File: src/rtl/i2c_target_pkg.sv
// Shared definitions for the I2C target register block.
//   i2c_target_state_e : protocol state of the byte engine
//   I2cByteW           : bits per I2C byte
//   FilterLen          : samples needed to accept a level change when the
//                        optional glitch filter (I2C_TARGET_GLITCH_FILTER_EN)
//                        is compiled in
package i2c_target_pkg;

  localparam int I2cByteW  = 8;
  localparam int FilterLen = 3;

  typedef enum logic [2:0] {
    IDLE,
    ADDR,
    ADDR_ACK,
    WR_DATA,
    WR_ACK,
    RD_DATA,
    RD_ACK,
    IGNORE
  } i2c_target_state_e;

endpackage

File: src/rtl/i2c_target_sync.sv
// Input conditioning for one open-drain I2C line.
// A 2-flop synchronizer feeds an optional persistence filter, followed by
// edge detection against the last accepted level.
// Optional feature macro: I2C_TARGET_GLITCH_FILTER_EN (3-sample filter).
// Ports:
//   clk_i  : sampling clock
//   rst_ni : asynchronous active-low reset (line assumed idle high)
//   line   : raw bus level
//   level  : conditioned level (valid in the same cycle as rise/fall)
//   rise   : one-cycle strobe, conditioned level went 0 -> 1
//   fall   : one-cycle strobe, conditioned level went 1 -> 0
module i2c_target_sync (
  input  logic clk_i,
  input  logic rst_ni,
  input  logic line,
  output logic level,
  output logic rise,
  output logic fall
);
  import i2c_target_pkg::*;

  logic [1:0] sync_reg;
  logic       level_reg;
  logic       level_next;

  always_ff @(posedge clk_i or negedge rst_ni) begin
    if (!rst_ni) begin
      sync_reg  <= 2'b11;
      level_reg <= 1'b1;
    end else begin
      sync_reg  <= {sync_reg[0], line};
      level_reg <= level_next;
    end
  end

`ifdef I2C_TARGET_GLITCH_FILTER_EN
  // History of the previous FilterLen-1 synchronized samples; together with
  // the current sample a level is accepted only when all agree.
  logic [FilterLen-2:0] hist_reg;
  logic [FilterLen-1:0] window;

  always_ff @(posedge clk_i or negedge rst_ni) begin
    if (!rst_ni) begin
      hist_reg <= '1;
    end else begin
      hist_reg <= {hist_reg[FilterLen-3:0], sync_reg[1]};
    end
  end

  assign window = {hist_reg, sync_reg[1]};

  always_comb begin
    level_next = level_reg;
    if (&window) begin
      level_next = 1'b1;
    end else if (~|window) begin
      level_next = 1'b0;
    end
  end
`else
  assign level_next = sync_reg[1];
`endif

  // Edges are reported combinationally from the accepted level so detection
  // lands in the same cycle the new level becomes valid.
  assign level = level_next;
  assign rise  = level_next & ~level_reg;
  assign fall  = ~level_next & level_reg;

endmodule

File: src/rtl/i2c_target_regs.sv
// I2C target with a byte-addressed register file.
// Responds to TargetAddr; the first written byte sets the register pointer,
// later written bytes store at the pointer and auto-increment it; reads
// return regs[ptr] with auto-increment. No clock stretching.
// Optional feature macro: I2C_TARGET_GLITCH_FILTER_EN (see i2c_target_sync).
// Ports:
//   clk_i, rst_ni       : sampling clock, asynchronous active-low reset
//   scl_i, sda_i        : resolved bus levels
//   sda_o               : 1 = release, 0 = pull low
//   scl_o               : tied high
//   reg_we_i/addr/wdata : local register write port (wins over bus writes)
//   reg_rdata_o         : combinational regs[reg_addr_i]
//   start_o, stop_o     : one-cycle pulses on START/repeated START and STOP
//   bus_wr_o            : one-cycle pulse when a bus write commits a register
module i2c_target_regs #(
  parameter logic [6:0] TargetAddr = 7'h50,
  parameter int         NumRegs    = 16
) (
  input  logic                       clk_i,
  input  logic                       rst_ni,
  input  logic                       scl_i,
  input  logic                       sda_i,
  output logic                       sda_o,
  output logic                       scl_o,
  input  logic                       reg_we_i,
  input  logic [$clog2(NumRegs)-1:0] reg_addr_i,
  input  logic [7:0]                 reg_wdata_i,
  output logic [7:0]                 reg_rdata_o,
  output logic                       start_o,
  output logic                       stop_o,
  output logic                       bus_wr_o
);
  import i2c_target_pkg::*;

  localparam int PtrW = $clog2(NumRegs);

  logic scl_lvl, scl_rise, scl_fall;
  logic sda_lvl, sda_rise, sda_fall;

  i2c_target_sync u_scl_sync (
    .clk_i (clk_i),
    .rst_ni(rst_ni),
    .line  (scl_i),
    .level (scl_lvl),
    .rise  (scl_rise),
    .fall  (scl_fall)
  );

  i2c_target_sync u_sda_sync (
    .clk_i (clk_i),
    .rst_ni(rst_ni),
    .line  (sda_i),
    .level (sda_lvl),
    .rise  (sda_rise),
    .fall  (sda_fall)
  );

  logic start_det, stop_det;
  assign start_det = scl_lvl & sda_fall;
  assign stop_det  = scl_lvl & sda_rise;

  i2c_target_state_e   state_reg, state_next;
  logic [3:0]          cnt_reg, cnt_next;
  logic [I2cByteW-1:0] shift_reg, shift_next;
  logic [PtrW-1:0]     ptr_reg, ptr_next;
  logic                rw_reg, rw_next;
  logic                first_reg, first_next;
  logic                ack_reg, ack_next;       // ACK low phase in progress
  logic                sda_reg, sda_next;
  logic                start_reg, stop_reg, bus_wr_reg, bus_wr_next;

  logic [I2cByteW-1:0] regs [NumRegs];
  logic [I2cByteW-1:0] shift_in;
  logic [I2cByteW-1:0] rd_byte, rd_byte_inc;
  logic [PtrW-1:0]     ptr_inc;
  logic                bus_we;

  assign shift_in    = {shift_reg[I2cByteW-2:0], sda_lvl};
  assign ptr_inc     = ptr_reg + 1'b1;
  assign rd_byte     = regs[ptr_reg];
  assign rd_byte_inc = regs[ptr_inc];

  always_comb begin
    state_next  = state_reg;
    cnt_next    = cnt_reg;
    shift_next  = shift_reg;
    ptr_next    = ptr_reg;
    rw_next     = rw_reg;
    first_next  = first_reg;
    ack_next    = ack_reg;
    sda_next    = sda_reg;
    bus_wr_next = 1'b0;
    bus_we      = 1'b0;

    if (start_det) begin
      state_next = ADDR;
      cnt_next   = 4'd0;
      sda_next   = 1'b1;
      ack_next   = 1'b0;
    end else if (stop_det) begin
      state_next = IDLE;
      sda_next   = 1'b1;
      ack_next   = 1'b0;
    end else begin
      unique case (state_reg)
        IDLE, IGNORE: begin
        end

        ADDR: begin
          if (scl_rise) begin
            shift_next = shift_in;
            cnt_next   = cnt_reg + 4'd1;
            if (cnt_reg == 4'd7) begin
              if (shift_in[7:1] == TargetAddr) begin
                state_next = ADDR_ACK;
                rw_next    = shift_in[0];
                ack_next   = 1'b0;
              end else begin
                state_next = IGNORE;
              end
            end
          end
        end

        // The first fall starts the ACK low phase; the second fall ends it
        // and, for reads, is also the fall on which the MSB must appear.
        ADDR_ACK: begin
          if (scl_fall) begin
            if (!ack_reg) begin
              sda_next = 1'b0;
              ack_next = 1'b1;
            end else begin
              ack_next = 1'b0;
              if (rw_reg) begin
                state_next = RD_DATA;
                sda_next   = rd_byte[7];
                shift_next = {rd_byte[6:0], 1'b0};
                cnt_next   = 4'd1;
              end else begin
                state_next = WR_DATA;
                sda_next   = 1'b1;
                cnt_next   = 4'd0;
                first_next = 1'b1;
              end
            end
          end
        end

        WR_DATA: begin
          if (scl_rise) begin
            shift_next = shift_in;
            cnt_next   = cnt_reg + 4'd1;
            if (cnt_reg == 4'd7) begin
              state_next = WR_ACK;
              ack_next   = 1'b0;
              if (first_reg) begin
                ptr_next = shift_in[PtrW-1:0];
              end else begin
                bus_we      = 1'b1;
                bus_wr_next = 1'b1;
                ptr_next    = ptr_inc;
              end
            end
          end
        end

        WR_ACK: begin
          if (scl_fall) begin
            if (!ack_reg) begin
              sda_next = 1'b0;
              ack_next = 1'b1;
            end else begin
              ack_next   = 1'b0;
              sda_next   = 1'b1;
              state_next = WR_DATA;
              cnt_next   = 4'd0;
              first_next = 1'b0;
            end
          end
        end

        RD_DATA: begin
          if (scl_fall) begin
            if (cnt_reg == 4'd8) begin
              sda_next   = 1'b1;
              state_next = RD_ACK;
            end else begin
              sda_next   = shift_reg[7];
              shift_next = {shift_reg[6:0], 1'b0};
              cnt_next   = cnt_reg + 4'd1;
            end
          end
        end

        RD_ACK: begin
          if (scl_rise) begin
            ptr_next = ptr_inc;
            if (!sda_lvl) begin
              state_next = RD_DATA;
              shift_next = rd_byte_inc;
              cnt_next   = 4'd0;
            end else begin
              state_next = IGNORE;
            end
          end
        end

        default: state_next = IDLE;
      endcase
    end
  end

  always_ff @(posedge clk_i or negedge rst_ni) begin
    if (!rst_ni) begin
      state_reg  <= IDLE;
      cnt_reg    <= 4'd0;
      shift_reg  <= '0;
      ptr_reg    <= '0;
      rw_reg     <= 1'b0;
      first_reg  <= 1'b0;
      ack_reg    <= 1'b0;
      sda_reg    <= 1'b1;
      start_reg  <= 1'b0;
      stop_reg   <= 1'b0;
      bus_wr_reg <= 1'b0;
    end else begin
      state_reg  <= state_next;
      cnt_reg    <= cnt_next;
      shift_reg  <= shift_next;
      ptr_reg    <= ptr_next;
      rw_reg     <= rw_next;
      first_reg  <= first_next;
      ack_reg    <= ack_next;
      sda_reg    <= sda_next;
      start_reg  <= start_det;
      stop_reg   <= stop_det;
      bus_wr_reg <= bus_wr_next;
    end
  end

  // Register file; a local write to the same index overrides a bus write.
  for (genvar gi = 0; gi < NumRegs; gi++) begin : g_regs
    always_ff @(posedge clk_i or negedge rst_ni) begin
      if (!rst_ni) begin
        regs[gi] <= '0;
      end else if (reg_we_i && (reg_addr_i == PtrW'(gi))) begin
        regs[gi] <= reg_wdata_i;
      end else if (bus_we && (ptr_reg == PtrW'(gi))) begin
        regs[gi] <= shift_in;
      end
    end
  end

  // A START can only be seen while we are not holding SDA low for a full
  // cycle, but releasing combinationally keeps the bus free on the exact
  // detection cycle.
  assign sda_o       = sda_reg | start_det;
  assign scl_o       = 1'b1;
  assign reg_rdata_o = regs[reg_addr_i];
  assign start_o     = start_reg;
  assign stop_o      = stop_reg;
  assign bus_wr_o    = bus_wr_reg;

endmodule

File: config.mk
export PLATFORM = asap7
export DESIGN_NAME = i2c_target_regs
export DESIGN_NICKNAME = d
export VERILOG_FILES = /design/src/rtl/i2c_target_pkg.sv /design/src/rtl/i2c_target_sync.sv /design/src/rtl/i2c_target_regs.sv
export SDC_FILE = /design/constraint.sdc
export NUM_CORES = 1
export LEC_CHECK = 0
export BUFFER_PORTS_ARGS = -buffer_cell BUFx4_ASAP7_75t_R
export CORE_ASPECT_RATIO = 2
export CORE_UTILIZATION = 52
export CORNER = BC
export CTS_BUF_LIST = BUFx16f_ASAP7_75t_R
export CTS_CLUSTER_DIAMETER = 15
export CTS_CLUSTER_SIZE = 25
export DETAILED_ROUTE_END_ITERATION = 6
export PLACE_DENSITY = 0.8
export SETUP_SLACK_MARGIN = 15.0
export SLEW_MARGIN = 30
export SYNTH_ARGS = -nofsm -noshare
export SYNTH_HDL_FRONTEND = slang
export SYNTH_SLANG_ARGS = --single-unit
export TNS_END_PERCENT = 10
File: constraint.sdc
# times in ps, capacitances in fF
create_clock -name clk_i -period 230 [get_ports clk_i]
set_input_delay 46 -clock clk_i [delete_from_list [all_inputs] [get_ports clk_i]]
set_output_delay 46 -clock clk_i [all_outputs]
set_load 3 [all_outputs]
* Word level (Yosys, flattened, before mapping)
Index checks and enable logic that the tools add are counted.
Storage, ports and cells: bits in registers 160, word-level logic and storage cells 311, bits of input ports 17
Cells by class: bitwise logic cells 16, multiplexer cells 117, equality and inequality tests 75, order comparisons 3, add/sub/neg operators 2, reductions and logical operators 67
Operators by type and width (number):
- $mux 8 | 46
- $bmux 8 s4 | 3
- $eq 4x4->1 const B | 17
- $mux 4 | 15
- $ne 4x4->1 const B | 12
- $mux 3 | 15
- $eq 4x3->1 const B | 9
- $reduce_bool 2->1 | 18
- $logic_and 1x1->1 | 32
- $pmux 8 s4 | 1
- $mux 1 | 30
- $ne 2x2->1 const B | 13
- $ne 3x3->1 const B | 8
- $reduce_and 11->1 | 2
- $pmux 4 s5 | 1
- $pmux 3 s6 | 1
- $eq 4x2->1 const B | 4
- $ge 5x5->1 const B | 3
- $not 4->5 | 3
- $reduce_and 12->1 | 1
- $reduce_and 6->1 | 2
- $reduce_bool 5->1 | 2
- $eq 3x3->1 const B | 3
- $add 4x1->4 const B | 2
- 22 further kinds | 37

* Logic depth before layout (Yosys ltp)
Gate-level depths: netlist of the first run.
word-level depth 10, depth in mapped cells 10, mapped depth without buffers 6

* Cells and area by module
From an unflattened synthesis of the first run, not the netlist that was laid out.
Second synthesis, totals: cell total of the unflattened synthesis 1538, area total of the unflattened synthesis 192.281 µm²
Modules (own cells, without submodules):
- i2c_target_regs | cells an instance 1522, area an instance 189.190 µm², times used 1
- i2c_target_sync | cells an instance 8, area an instance 1.545 µm², times used 2

* Worst setup path after synthesis of the first run
Ideal clock, no wire load.
path kind input to output, from input port reg_addr_i[0], to output port reg_rdata_o[1], data required time 184.0 ps, setup slack -24.6 ps, stages 8, arrival time 208.6 ps, cells stage by stage BUFx2 > BUFx2 > BUFx2 > NAND2x1 > OA211x2 > OA21x2 > AO21x1 > AO21x1
On the way: word-level cells in the longest chain between the ends 4
Ends and longest elaborated chain:
- start, declared | RTL line i2c_target_regs.sv:26 | input logic [$clog2(NumRegs)-1:0] reg_addr_i,
- $not 4->5 (not written as such) | RTL line i2c_target_regs.sv:259 | assign reg_rdata_o = regs[reg_addr_i];
- $bmux 8 s4 | RTL line i2c_target_regs.sv:259
- $mux 8 (not written as such) (2 in series) | RTL line i2c_target_regs.sv:259
- end, declared | RTL line i2c_target_regs.sv:28 | output logic [7:0] reg_rdata_o,
Every way passes these cells. The select of a mux whose other input is x is not followed.

* Worst setup path after layout of the first run
from register regs[0] (netlist bit), to output port reg_rdata_o[0]
On the way: word-level cells in the longest chain between the ends 3
Ends and longest elaborated chain:
- start, declared | RTL line i2c_target_regs.sv:72 | logic [I2cByteW-1:0] regs [NumRegs];
- start signal, assigned by index | RTL line i2c_target_regs.sv:247 | regs[gi] <= reg_wdata_i;
- start signal, assigned by index | RTL line i2c_target_regs.sv:249 | regs[gi] <= shift_in;
- $bmux 8 s4 | RTL line i2c_target_regs.sv:259
- $mux 8 (not written as such) (2 in series) | RTL line i2c_target_regs.sv:259
Every way passes these cells. The select of a mux whose other input is x is not followed.

==> flow_summary_export.csv, run 1 <==
group,metric,value,unit
logic_synthesis,yosysSeqAreaShare,30.4,%
cells_and_area,largest_reg_flops,128,
detailed_routing,vias,18500,
setup_path,r2r_slack,-19,ps
logic_synthesis,synth-adder-area-share,0,%
logic_synthesis,syn-cell-area,200,um^2
detailed_routing,wl_m4,817,um
detailed_routing,routed-wl-m3,3630,um
pwr,ir_drop,14.7,mV
floorplanning,floorplan.initialDensity,52.4,%
logic_synthesis,yosysMostFrequentCell,"NAND2x1",
clock_network,cts_tree,"done",
setup_path,startpoint_type,"register",
logic_synthesis,avgSynthCellArea,0.122,um^2
sta,final.min_clock_period,266,ps
setup_path,cp_max_fo,2,
clock_network,cts_inserted_buffers,17,
run_status,violations,"setup timing",
grt,grt_use_total,17.1,%
clock_network,ctsHtreeMaxLevel,4,
logic_synthesis,synth-simple-area-share,26.0,%
cells_and_area,multi_input_area,121,um^2
sta,max_freq,3750,MHz
detailed_routing,drc_errors,0,
pwr,p_seq_share,21.7,%
floorplanning,io_pins,30,
cells_and_area,area_delta_synth_final,22.8,%
grt,grt_max_degree,37,
run,drv_cap,0,
setup_path,arrival,220,ps
sta,maxSlewViolCount,0,
floorplanning,die_w,15.9,um
logic_synthesis,synth_common_cells,"344 x NAND2x1, 246 x OA21x2, 160 x DFFASRHQNx1, 142 x OA211x2, 138 x AO21x1",
sta,period_share,116,%
detailed_routing,ant_nets,0,
grt,gr-total-overflow,0,
run_status,status,"complete, but fails checks",
cells_and_area,n_antenna_cell,0,
placed_design,dp.final_hpwl,5120,um
hold_path,hold_class,"input port to register",
setup_path,cp.required,184,ps
floorplanning,std_cell_rows,102,
placed_design,placed_area,227,um^2
floorplanning,die-area,471,um^2
sta,relSlewSlack,68.9,%
placed_design,numPortBuffers,28,
clock_network,clkTransAtPathRegs,11,ps
floorplanning,coreArea,381,um^2
logic_synthesis,synth-async-reset-ratio,100,%
clock_network,clockBufferDepth,2,
logic_synthesis,synth_xor_area_share,0.402,%
pwr,p_sw,0.00368,W
cells_and_area,stdcell_area,245,um^2
detailed_routing,vias_per_cell,8.26,
logic_synthesis,yosys_warnings,1,
detailed_routing,routedWlPerCell,3.06,um
clock_network,cts_sinks,160,
sta,finClkSkew,10.7,ps
detailed_routing,drt_iter0_drc,540,
cells_and_area,nFillCells,1898,
sta,hold_viol_final,0,
sta,rsz0062_at_grt,"yes",
logic_synthesis,synth_comb_area_leader,"compound AO/OA/AOI/OAI gates",
pwr,power.leakage,157,nW
pwr,cellPowerDensity,36800,mW/mm^2
sta,fin_ws,-36.4,ps
setup_path,path_class,"register to primary output",
grt,grt_pass1_vias,16300,
detailed_routing,wl_m2,1530,um
cells_and_area,regArea,60.7,um^2
cells_and_area,drive_gt1_share,43.7,%
pwr,power.share.clock,14.1,%
floorplanning,die_h,29.7,um
pwr,p_int,0.00534,W
detailed_routing,finalWirelength,6860,um
logic_synthesis,synth_flop_cell,"DFFASRHQNx1",
logic_synthesis,synth_compound_area_share,33.4,%
clock_network,clock-root-buffer,"BUFx16f",
sta,tightest_slew,99.4,ps
sta,finalSetupTns,-667,ps
pwr,combinationalPowerShare,64.1,%
logic_synthesis,synthTopCellsByArea,"DFFASRHQNx1 30%, NAND2x1 15%, OA21x2 13%",
sta,finalSetupViolCount,106,
pwr,switching_share,40.8,%
detailed_routing,first_pass_iters,4,
logic_synthesis,ys_types,39,
placed_design,gp_congestion,0.714,
grt,grt_pass1_wl,9540,um
setup_path,end_kind,"primary output",
logic_synthesis,synth_area_leader_cell,"DFFASRHQNx1",
clock_network,insertion_delay,56,ps
logic_synthesis,synth_top_area_share,30.4,%
logic_synthesis,postSynthRegisterBits,160,
logic_synthesis,netlist_instances,1642,
cells_and_area,layout.nets,2044,
## power groups by stage
stage / registers (W) / logic (W) / clock network [W]
2_1_floorplan: 0.00198 / 0.00388 / 0
3_3_place_gp: 0.00198 / 0.00520 / 0
3_5_place_dp: 0.00198 / 0.00525 / 0
4_1_cts: 0.00196 / 0.00541 / 0.00128
5_1_grt: 0.00197 / 0.00587 / 0.00131
6_report: 0.00196 / 0.00579 / 0.00127
## kinds of logic after synthesis
group | after synthesis
compound gates | 623
flops | 160
xor+xnor | 5
other cells | 1
buf+inv | 269
simple gates | 584
## final timing paths
kind	startpoint	to	depth (start not counted)
max	regs[0]	reg_rdata_o[0]	6
min	scl_i	u_scl_sync.sync_reg[0]	2
max reg2reg	ptr_reg[1]	shift_reg[0]	9
min reg2reg	u_sda_sync.sync_reg[0]	u_sda_sync.sync_reg[1]	1
max in group asynchronous	rst_ni	regs[30]	3
min in group asynchronous	rst_ni	regs[42]	2
## routing by layer
metal / part of all wire [%] / GRT usage (%) / vias up
M1: - / - / 6318
M2: 22 / 28.4 / 9853
M3: 53 / 37.7 / 1882
M4: 12 / 3.28 / 453
M5: 12 / 13.6 / 14
M6: 0.087 / 0.0273 / 10
M7: 0.50 / 0.362 / -
## area by class of cell
class / count / share of cell area [%]
clock buffer: 17 / 2.23
clock inverter: 15 / 0.952
inverter: 108 / 2.01
multi-input combinational: 1216 / 49.4
sequential: 160 / 24.8
tap: 204 / 2.43
tie: 161 / 2.87
timing repair buffer: 363 / 15.4
## critical path: stages (launching register included)
cell         delay (ps)
DFFASRHQNx1          48
NAND2x1               8
OA211x2              25
OR3x1                21
OA211x2              28
AO21x2               21
BUFx6f               14
## metrics by stage
step	setup slack (ps)	power (W)	util [%]	hold slack, ps	std cells
after floorplan	-7.01	0.00586	-	20.2	1802
after global placement	-33.8	0.00718	59.7	31.3	2140
after detailed placement	-34.1	0.00723	59.7	31.1	2140
after CTS	-44.1	0.00864	62.8	7.69	2198
after global routing	-41.2	0.00915	64.4	10.6	2244
final	-36.4	0.00902	64.4	14.0	2244
## cells in the final DEF, fill, tap and decap left out, drive strengths merged, types with 4 or more instances in the layout
master and instances:
AND3 44, OA21 248, CKINVDC 4, OR5 5, TIEHI 161, AO221 12, NAND2 344, OA211 142
OR3 54, NOR2 56, AOI211 7, XNOR2 4, OR2 5, OA33 4, OAI21 13, OR4 14
DFFASRHQN 160, AND2 48, AO21 138, AO32 19, AOI21 28, AO222 4, BUF 380, AND4 8
INV 119
## timing repair
action	4_1_cts	5_1_grt
hold buffers	3	0
setup buffers	21	34
endpoints found under the hold margin	4	0
endpoints found under the setup margin	153	159
pin swaps	80	40
gates resized for setup	50	38
cloned	2	12
No activity file was read; power rests on OpenSTA's default activity.
==> inputs of run 2 (changes only) <==
--- a/constraint.sdc
+++ b/constraint.sdc
@@ -3,3 +3,3 @@
 set_input_delay 46 -clock clk_i [delete_from_list [all_inputs] [get_ports clk_i]]
 set_output_delay 46 -clock clk_i [all_outputs]
-set_load 3 [all_outputs]
+set_load 2 [all_outputs]
==> run 2 against run 1 <==
Net effect:
- the run still ends with setup timing unresolved
- non-clock buffer count is 23 lower
- total power is 3.2% lower
- routed wire length is 1.4% higher
- final area is 2.0% lower
- sequential share of layout area is 0.52 points higher
- count of clock-buffer cells in the layout stayed put
- clock power is 6% lower
- combinational power is 4.1% lower
- cell count is 1.0% lower
- global-route usage is 0.37 points higher
- critical path depth stayed put
- sequential power hardly changed
- critical path type unchanged
- largest cell class unchanged
- largest power group unchanged
- highest routed layer unchanged
==> flow_summary_export.csv, run 2 (synthesized netlist as in run 1, its figures left out) <==
group,metric,value,unit
setup_path,critPathMostFrequentCell,"OA211x2",
setup_path,cp.depth,6,
pwr,cellPowerDensity,36400,mW/mm^2
detailed_routing,routed-wl-m3,3650,um
grt,grt_pass1_vias,16400,
floorplanning,die_h,29.7,um
cells_and_area,regArea,60.7,um^2
grt,grt_use_m3,38.2,%
pwr,p_total,0.00873,W
setup_path,reg2regPathDepth,6,
grt,grt_max_degree,43,
cells_and_area,multi_input_area,120,um^2
clock_network,clockBufferDepth,2,
hold_path,hold_class,"input port to asynchronous set/reset pin",
cells_and_area,nFillCells,1926,
cells_and_area,largest_reg_flops,128,
sta,final.min_clock_period,269,ps
floorplanning,coreArea,381,um^2
clock_network,cts_tree,"done",
setup_path,setup.worst_path.start,"regs[16]",
setup_path,cp_max_fo,2,
clock_network,cts_sinks,160,
setup_path,r2r_slack,-29,ps
run,drv_cap,0,
grt,m4_usage,3.00,%
setup_path,path_class,"register to primary output",
clock_network,clkTransAtPathRegs,10,ps
cells_and_area,layout_commonest_cell,"NAND2x1",
cells_and_area,final_cell_mix,"342 x NAND2x1, 250 x OA21x2, 248 x BUFx3",
detailed_routing,finalWirelength,6960,um
clock_network,ctsHtreeMaxLevel,4,
pwr,ir_drop,14.5,mV
detailed_routing,wl_m4,759,um
clock_network,clock-root-buffer,"BUFx16f",
floorplanning,floorplan.initialDensity,52.4,%
detailed_routing,drt_iter0_drc,527,
grt,m2_usage,27.7,%
grt,gr-total-overflow,0,
floorplanning,std_cell_rows,102,
setup_path,cp_cell_sequence,"NAND2x1, OA211x2, OR3x1, OA211x2, AO21x1, BUFx4f",
setup_path,arrival,223,ps
sta,finalSetupTns,-2847,ps
sta,hold_viol_final,0,
cells_and_area,stdcell_area,240,um^2
sta,rsz0062_at_grt,"yes",
grt,globalRoute.busiestLayer,"M3",
floorplanning,die-area,471,um^2
floorplanning,io_pins,30,
clock_network,cts_inserted_buffers,17,
clock_network,insertion_delay,54,ps
detailed_routing,vias_per_cell,8.30,
detailed_routing,routedWlPerCell,3.13,um
sta,max_freq,3720,MHz
run_status,status,"complete, but fails checks",
run_status,violations,"setup timing",
detailed_routing,wl_m2,1490,um
placed_design,gp_congestion,0.713,
detailed_routing,drc_errors,0,
sta,finClkSkew,7.80,ps
detailed_routing,first_pass_iters,4,
grt,grt_pass1_wl,9660,um
cells_and_area,drive_gt1_share,42.3,%
sta,maxSlewViolCount,0,
sta,relSlewSlack,73.2,%
placed_design,dp.final_hpwl,5230,um
placed_design,numPortBuffers,28,
setup_path,critPathTopFamily,"compound AO/OA/AOI/OAI gates",
cells_and_area,layout.nets,2021,
sta,fin_ws,-39.1,ps
placed_design,placed_area,227,um^2
setup_path,reg2reg_to,"regs[66]",
cells_and_area,area_delta_synth_final,20.3,%
grt,grt_use_total,17.5,%
setup_path,crit_end,"reg_rdata_o[0]",
sta,tightest_slew,85.9,ps
detailed_routing,ant_nets,0,
setup_path,cp.required,184,ps
setup_path,critPathMaxStageDelay,49,ps
setup_path,crit_path_top_delay_cell,"DFFASRHQNx1",
cells_and_area,n_antenna_cell,0,
floorplanning,die_w,15.9,um
setup_path,r2r-start,"u_sda_sync.sync_reg[1]",
cells_and_area,fin_util,63.0,%
pwr,power.leakage,150,nW
setup_path,end_kind,"primary output",
detailed_routing,vias,18400,
sta,finalSetupViolCount,150,
sta,period_share,117,%
setup_path,crit_buf_inv,1,
setup_path,startpoint_type,"register",
## run 2: cell count changes in the layout (fill, tap and decap cells not counted), moves of 6 or more
cell and change:
AO21x1 +7, AO21x2 -7, INVx2 +7, NAND2x1 +9
BUFx3 -11, BUFx4f +6, NAND2x2 -9, BUFx6f -16
INVx5 -6
## run 2: final cells by class
class                           instances  area share (%)
Clock buffer                           17            2.27
Inverter                              108            2.04
Timing Repair Buffer                  340            14.5
Tie cell                              161            2.93
Clock inverter                         15           0.413
Tap cell                              204            2.48
Multi-Input combinational cell       1216            50.1
Sequential cell                       160            25.3
## run 2: report_power, final
part	switching (W)	internal (W)	leakage (nW)
Sequential	0.000407	0.00158	19.6
Clock	0.000487	0.000704	6.16
Combinational	0.00269	0.00286	124
## run 2: how the worst min path moves through the flow
stage / from / end
global route: rst_ni / regs[57]
floorplan: rst_ni / sda_reg
finish: rst_ni / regs[59]
global placement: u_scl_sync.sync_reg[0] / u_scl_sync.sync_reg[1]
CTS: rst_ni / regs[83]
detailed placement: u_scl_sync.sync_reg[0] / u_scl_sync.sync_reg[1]
## run 2: what timing repair did
| action | CTS | global route |
|---|---|---|
| setup buffers | 17 | 23 |
| pin swaps | 37 | 28 |
| endpoints found under the hold margin | 2 | 0 |
| gates resized for setup | 28 | 27 |
| hold buffers | 2 | 0 |
| cloned | 3 | 6 |
| setup endpoints to repair | 158 | 158 |
## run 2: stage by stage
stage	cells	setup WS, ps	hold WS (ps)
after global placement	2138	-30.8	33.2
final	2221	-39.1	6.59
after CTS	2192	-47.6	2.91
after floorplan	1802	-7.01	20.2
after global routing	2221	-45.9	8.20
after detailed placement	2138	-30.8	33.7
## run 2: routing by layer
metal  share of wire [%]  vias to the layer above
M1                     -                     6276
M2                    21                     9819
M3                    53                     1876
M4                    11                      439
M5                    15                       15
M6                 0.072                       11
M7                  0.50                        -
==> inputs of run 3 (changes only) <==
CTS_BUF_LIST = default   (was BUFx16f_ASAP7_75t_R)
TNS_END_PERCENT = 30   (was 10)
==> run 3 against run 2 <==
Net effect:
- the flow still finishes with violations (setup timing)
- routed wire length decreased by 1.6%
- critical path depth stayed put
- non-clock buffer count increased by 28
==> flow_summary_export.csv, run 3 (synthesized netlist as in run 1, its figures left out) <==
group,metric,value,unit
setup_path,startpoint_type,"register",
clock_network,cts_sinks,160,
setup_path,cp_max_fo,2,
detailed_routing,finalWirelength,6850,um
grt,grt_pass1_wl,9550,um
setup_path,crit_buf_inv,1,
placed_design,gp_congestion,0.706,
cells_and_area,n_antenna_cell,0,
sta,period_share,123,%
cells_and_area,layout_commonest_cell,"NAND2x1",
floorplanning,die_h,29.7,um
detailed_routing,drt_iter0_drc,505,
grt,grt_max_degree,48,
pwr,ir_drop,12.9,mV
setup_path,critPathMaxStageDelay,49,ps
setup_path,critPathTopFamily,"compound AO/OA/AOI/OAI gates",
cells_and_area,stdcell_area,246,um^2
detailed_routing,vias_per_cell,8.16,
cells_and_area,nFillCells,1893,
pwr,power.leakage,160,nW
placed_design,dp_cells,2140,
sta,finalSetupViolCount,146,
setup_path,end_kind,"primary output",
detailed_routing,wl_m4,737,um
clock_network,clockBufferDepth,2,
clock_network,clkTransAtPathRegs,11,ps
pwr,p_total,0.00892,W
cells_and_area,final_cell_mix,"311 x NAND2x1, 258 x BUFx3, 253 x OA21x2",
detailed_routing,routed-wl-m3,3750,um
floorplanning,coreArea,381,um^2
detailed_routing,routedWlPerCell,3.04,um
setup_path,cp_cell_sequence,"NAND2x1, OA211x2, OR3x1, OA211x2, AO21x1, BUFx4f",
run,drv_cap,0,
clock_network,cts_tree,"done",
floorplanning,die-area,471,um^2
detailed_routing,ant_nets,0,
sta,rsz0062_at_grt,"yes",
cells_and_area,layout.cells.non_filler,2252,
detailed_routing,vias,18400,
cells_and_area,fin_util,64.5,%
grt,grt_pass1_vias,16400,
run_status,violations,"setup timing",
sta,fin_ws,-51.9,ps
clock_network,clock-root-buffer,"BUFx8",
sta,finClkSkew,10.5,ps
detailed_routing,first_pass_iters,4,
placed_design,numPortBuffers,28,
clock_network,cts_inserted_buffers,17,
floorplanning,floorplan.initialDensity,52.4,%
grt,gr-total-overflow,0,
floorplanning,io_pins,30,
sta,final.min_clock_period,282,ps
detailed_routing,drc_errors,0,
placed_design,dp.final_hpwl,5060,um
sta,maxSlewViolCount,0,
cells_and_area,largest_reg_flops,128,
placed_design,placed_area,228,um^2
sta,relSlewSlack,53.6,%
run_status,status,"complete, but fails checks",
sta,tightest_slew,148,ps
floorplanning,die_w,15.9,um
cells_and_area,drive_gt1_share,44.7,%
clock_network,insertion_delay,67,ps
setup_path,arrival,236,ps
detailed_routing,wl_m2,1510,um
grt,grt_use_total,17.1,%
cells_and_area,layout.nets,2052,
cells_and_area,area_delta_synth_final,23.2,%
setup_path,critPathMostFrequentCell,"OA211x2",
setup_path,crit_path_top_delay_cell,"DFFASRHQNx1",
pwr,cellPowerDensity,36300,mW/mm^2
clock_network,ctsHtreeMaxLevel,4,
setup_path,cp.required,184,ps
floorplanning,std_cell_rows,102,
sta,max_freq,3550,MHz
hold_path,hold_class,"input port to asynchronous set/reset pin",
sta,hold_viol_final,0,
setup_path,path_class,"register to primary output",
## run 3: cell count changes in the layout (fill, tap and decap cells not counted), moves of 3 or more
| cell | delta |
|---|---|
| BUFx12 | +3 |
| BUFx12f | -3 |
| BUFx2 | +6 |
| BUFx3 | +10 |
| BUFx6f | +14 |
| INVx1 | -3 |
| INVx2 | -7 |
| INVx5 | +3 |
| NAND2x1 | -31 |
| NAND2x2 | +31 |
| OA21x2 | +3 |
## run 3: metal layers
layer	GRT usage, %	share of wire, %	up-vias
M5	13.6	12	17
M4	2.54	11	390
M1	-	-	6344
M6	0.0137	0.12	10
M3	38.5	55	1788
M7	0.934	0.61	-
M2	27.8	22	9822
## run 3: power breakdown
part           internal, W  switching, W
logic              0.00295       0.00270
registers          0.00158      0.000374
clock network     0.000811      0.000507
## run 3: metrics by stage
stage	worst slack, ps	hold slack (ps)	setup TNS, ps
after floorplan	-7.00	20.2	-142
after global placement	-34.8	31.3	-1516
after detailed placement	-35.8	31.7	-1585
after CTS	-61.2	4.02	-2358
after global routing	-57.8	7.11	-2373
final	-51.9	4.33	-2073
## run 3: path summary, 6_finish.rpt
check                      cells after the start  slack (ps)                      to              startpoint
min                                            2           4                regs[57]                  rst_ni
min reg2reg                                    1          32  u_scl_sync.sync_reg[1]  u_scl_sync.sync_reg[0]
max                                            6         -52          reg_rdata_o[4]                regs[20]
min in group clk_i                             3           9  u_sda_sync.sync_reg[0]                   sda_i
max in group asynchronous                      3         129               regs[103]                  rst_ni
max reg2reg                                    8         -31            shift_reg[2]              ptr_reg[1]
## run 3: final cells by class
type                            count  area [um^2]  share of cell area, %
Clock buffer                       22         6.25                   2.55
Clock inverter                     10        0.904                  0.368
Inverter                          108         4.97                   2.02
Multi-Input combinational cell   1219          122                   49.8
Sequential cell                   160         60.7                   24.7
Tap cell                          204         5.95                   2.42
Tie cell                          161         7.04                   2.87
Timing Repair Buffer              368         37.6                   15.3
## run 3: timing repair
action	in CTS	in global routing
resized for setup	37	36
endpoints found under the setup margin	155	156
hold buffers	5	0
endpoints found under the hold margin	26	0
pin swaps	69	39
gates cloned	6	7
setup buffers	28	34
## run 3: worst register-to-register path: stages, from the launching register on
cell	delay (ps)
DFFASRHQNx1	53
BUFx10	28
BUFx12f	23
AND2x4	26
AO21x1	21
AO32x1	27
OR4x1	29
NAND3x1	13
OA31x2	23
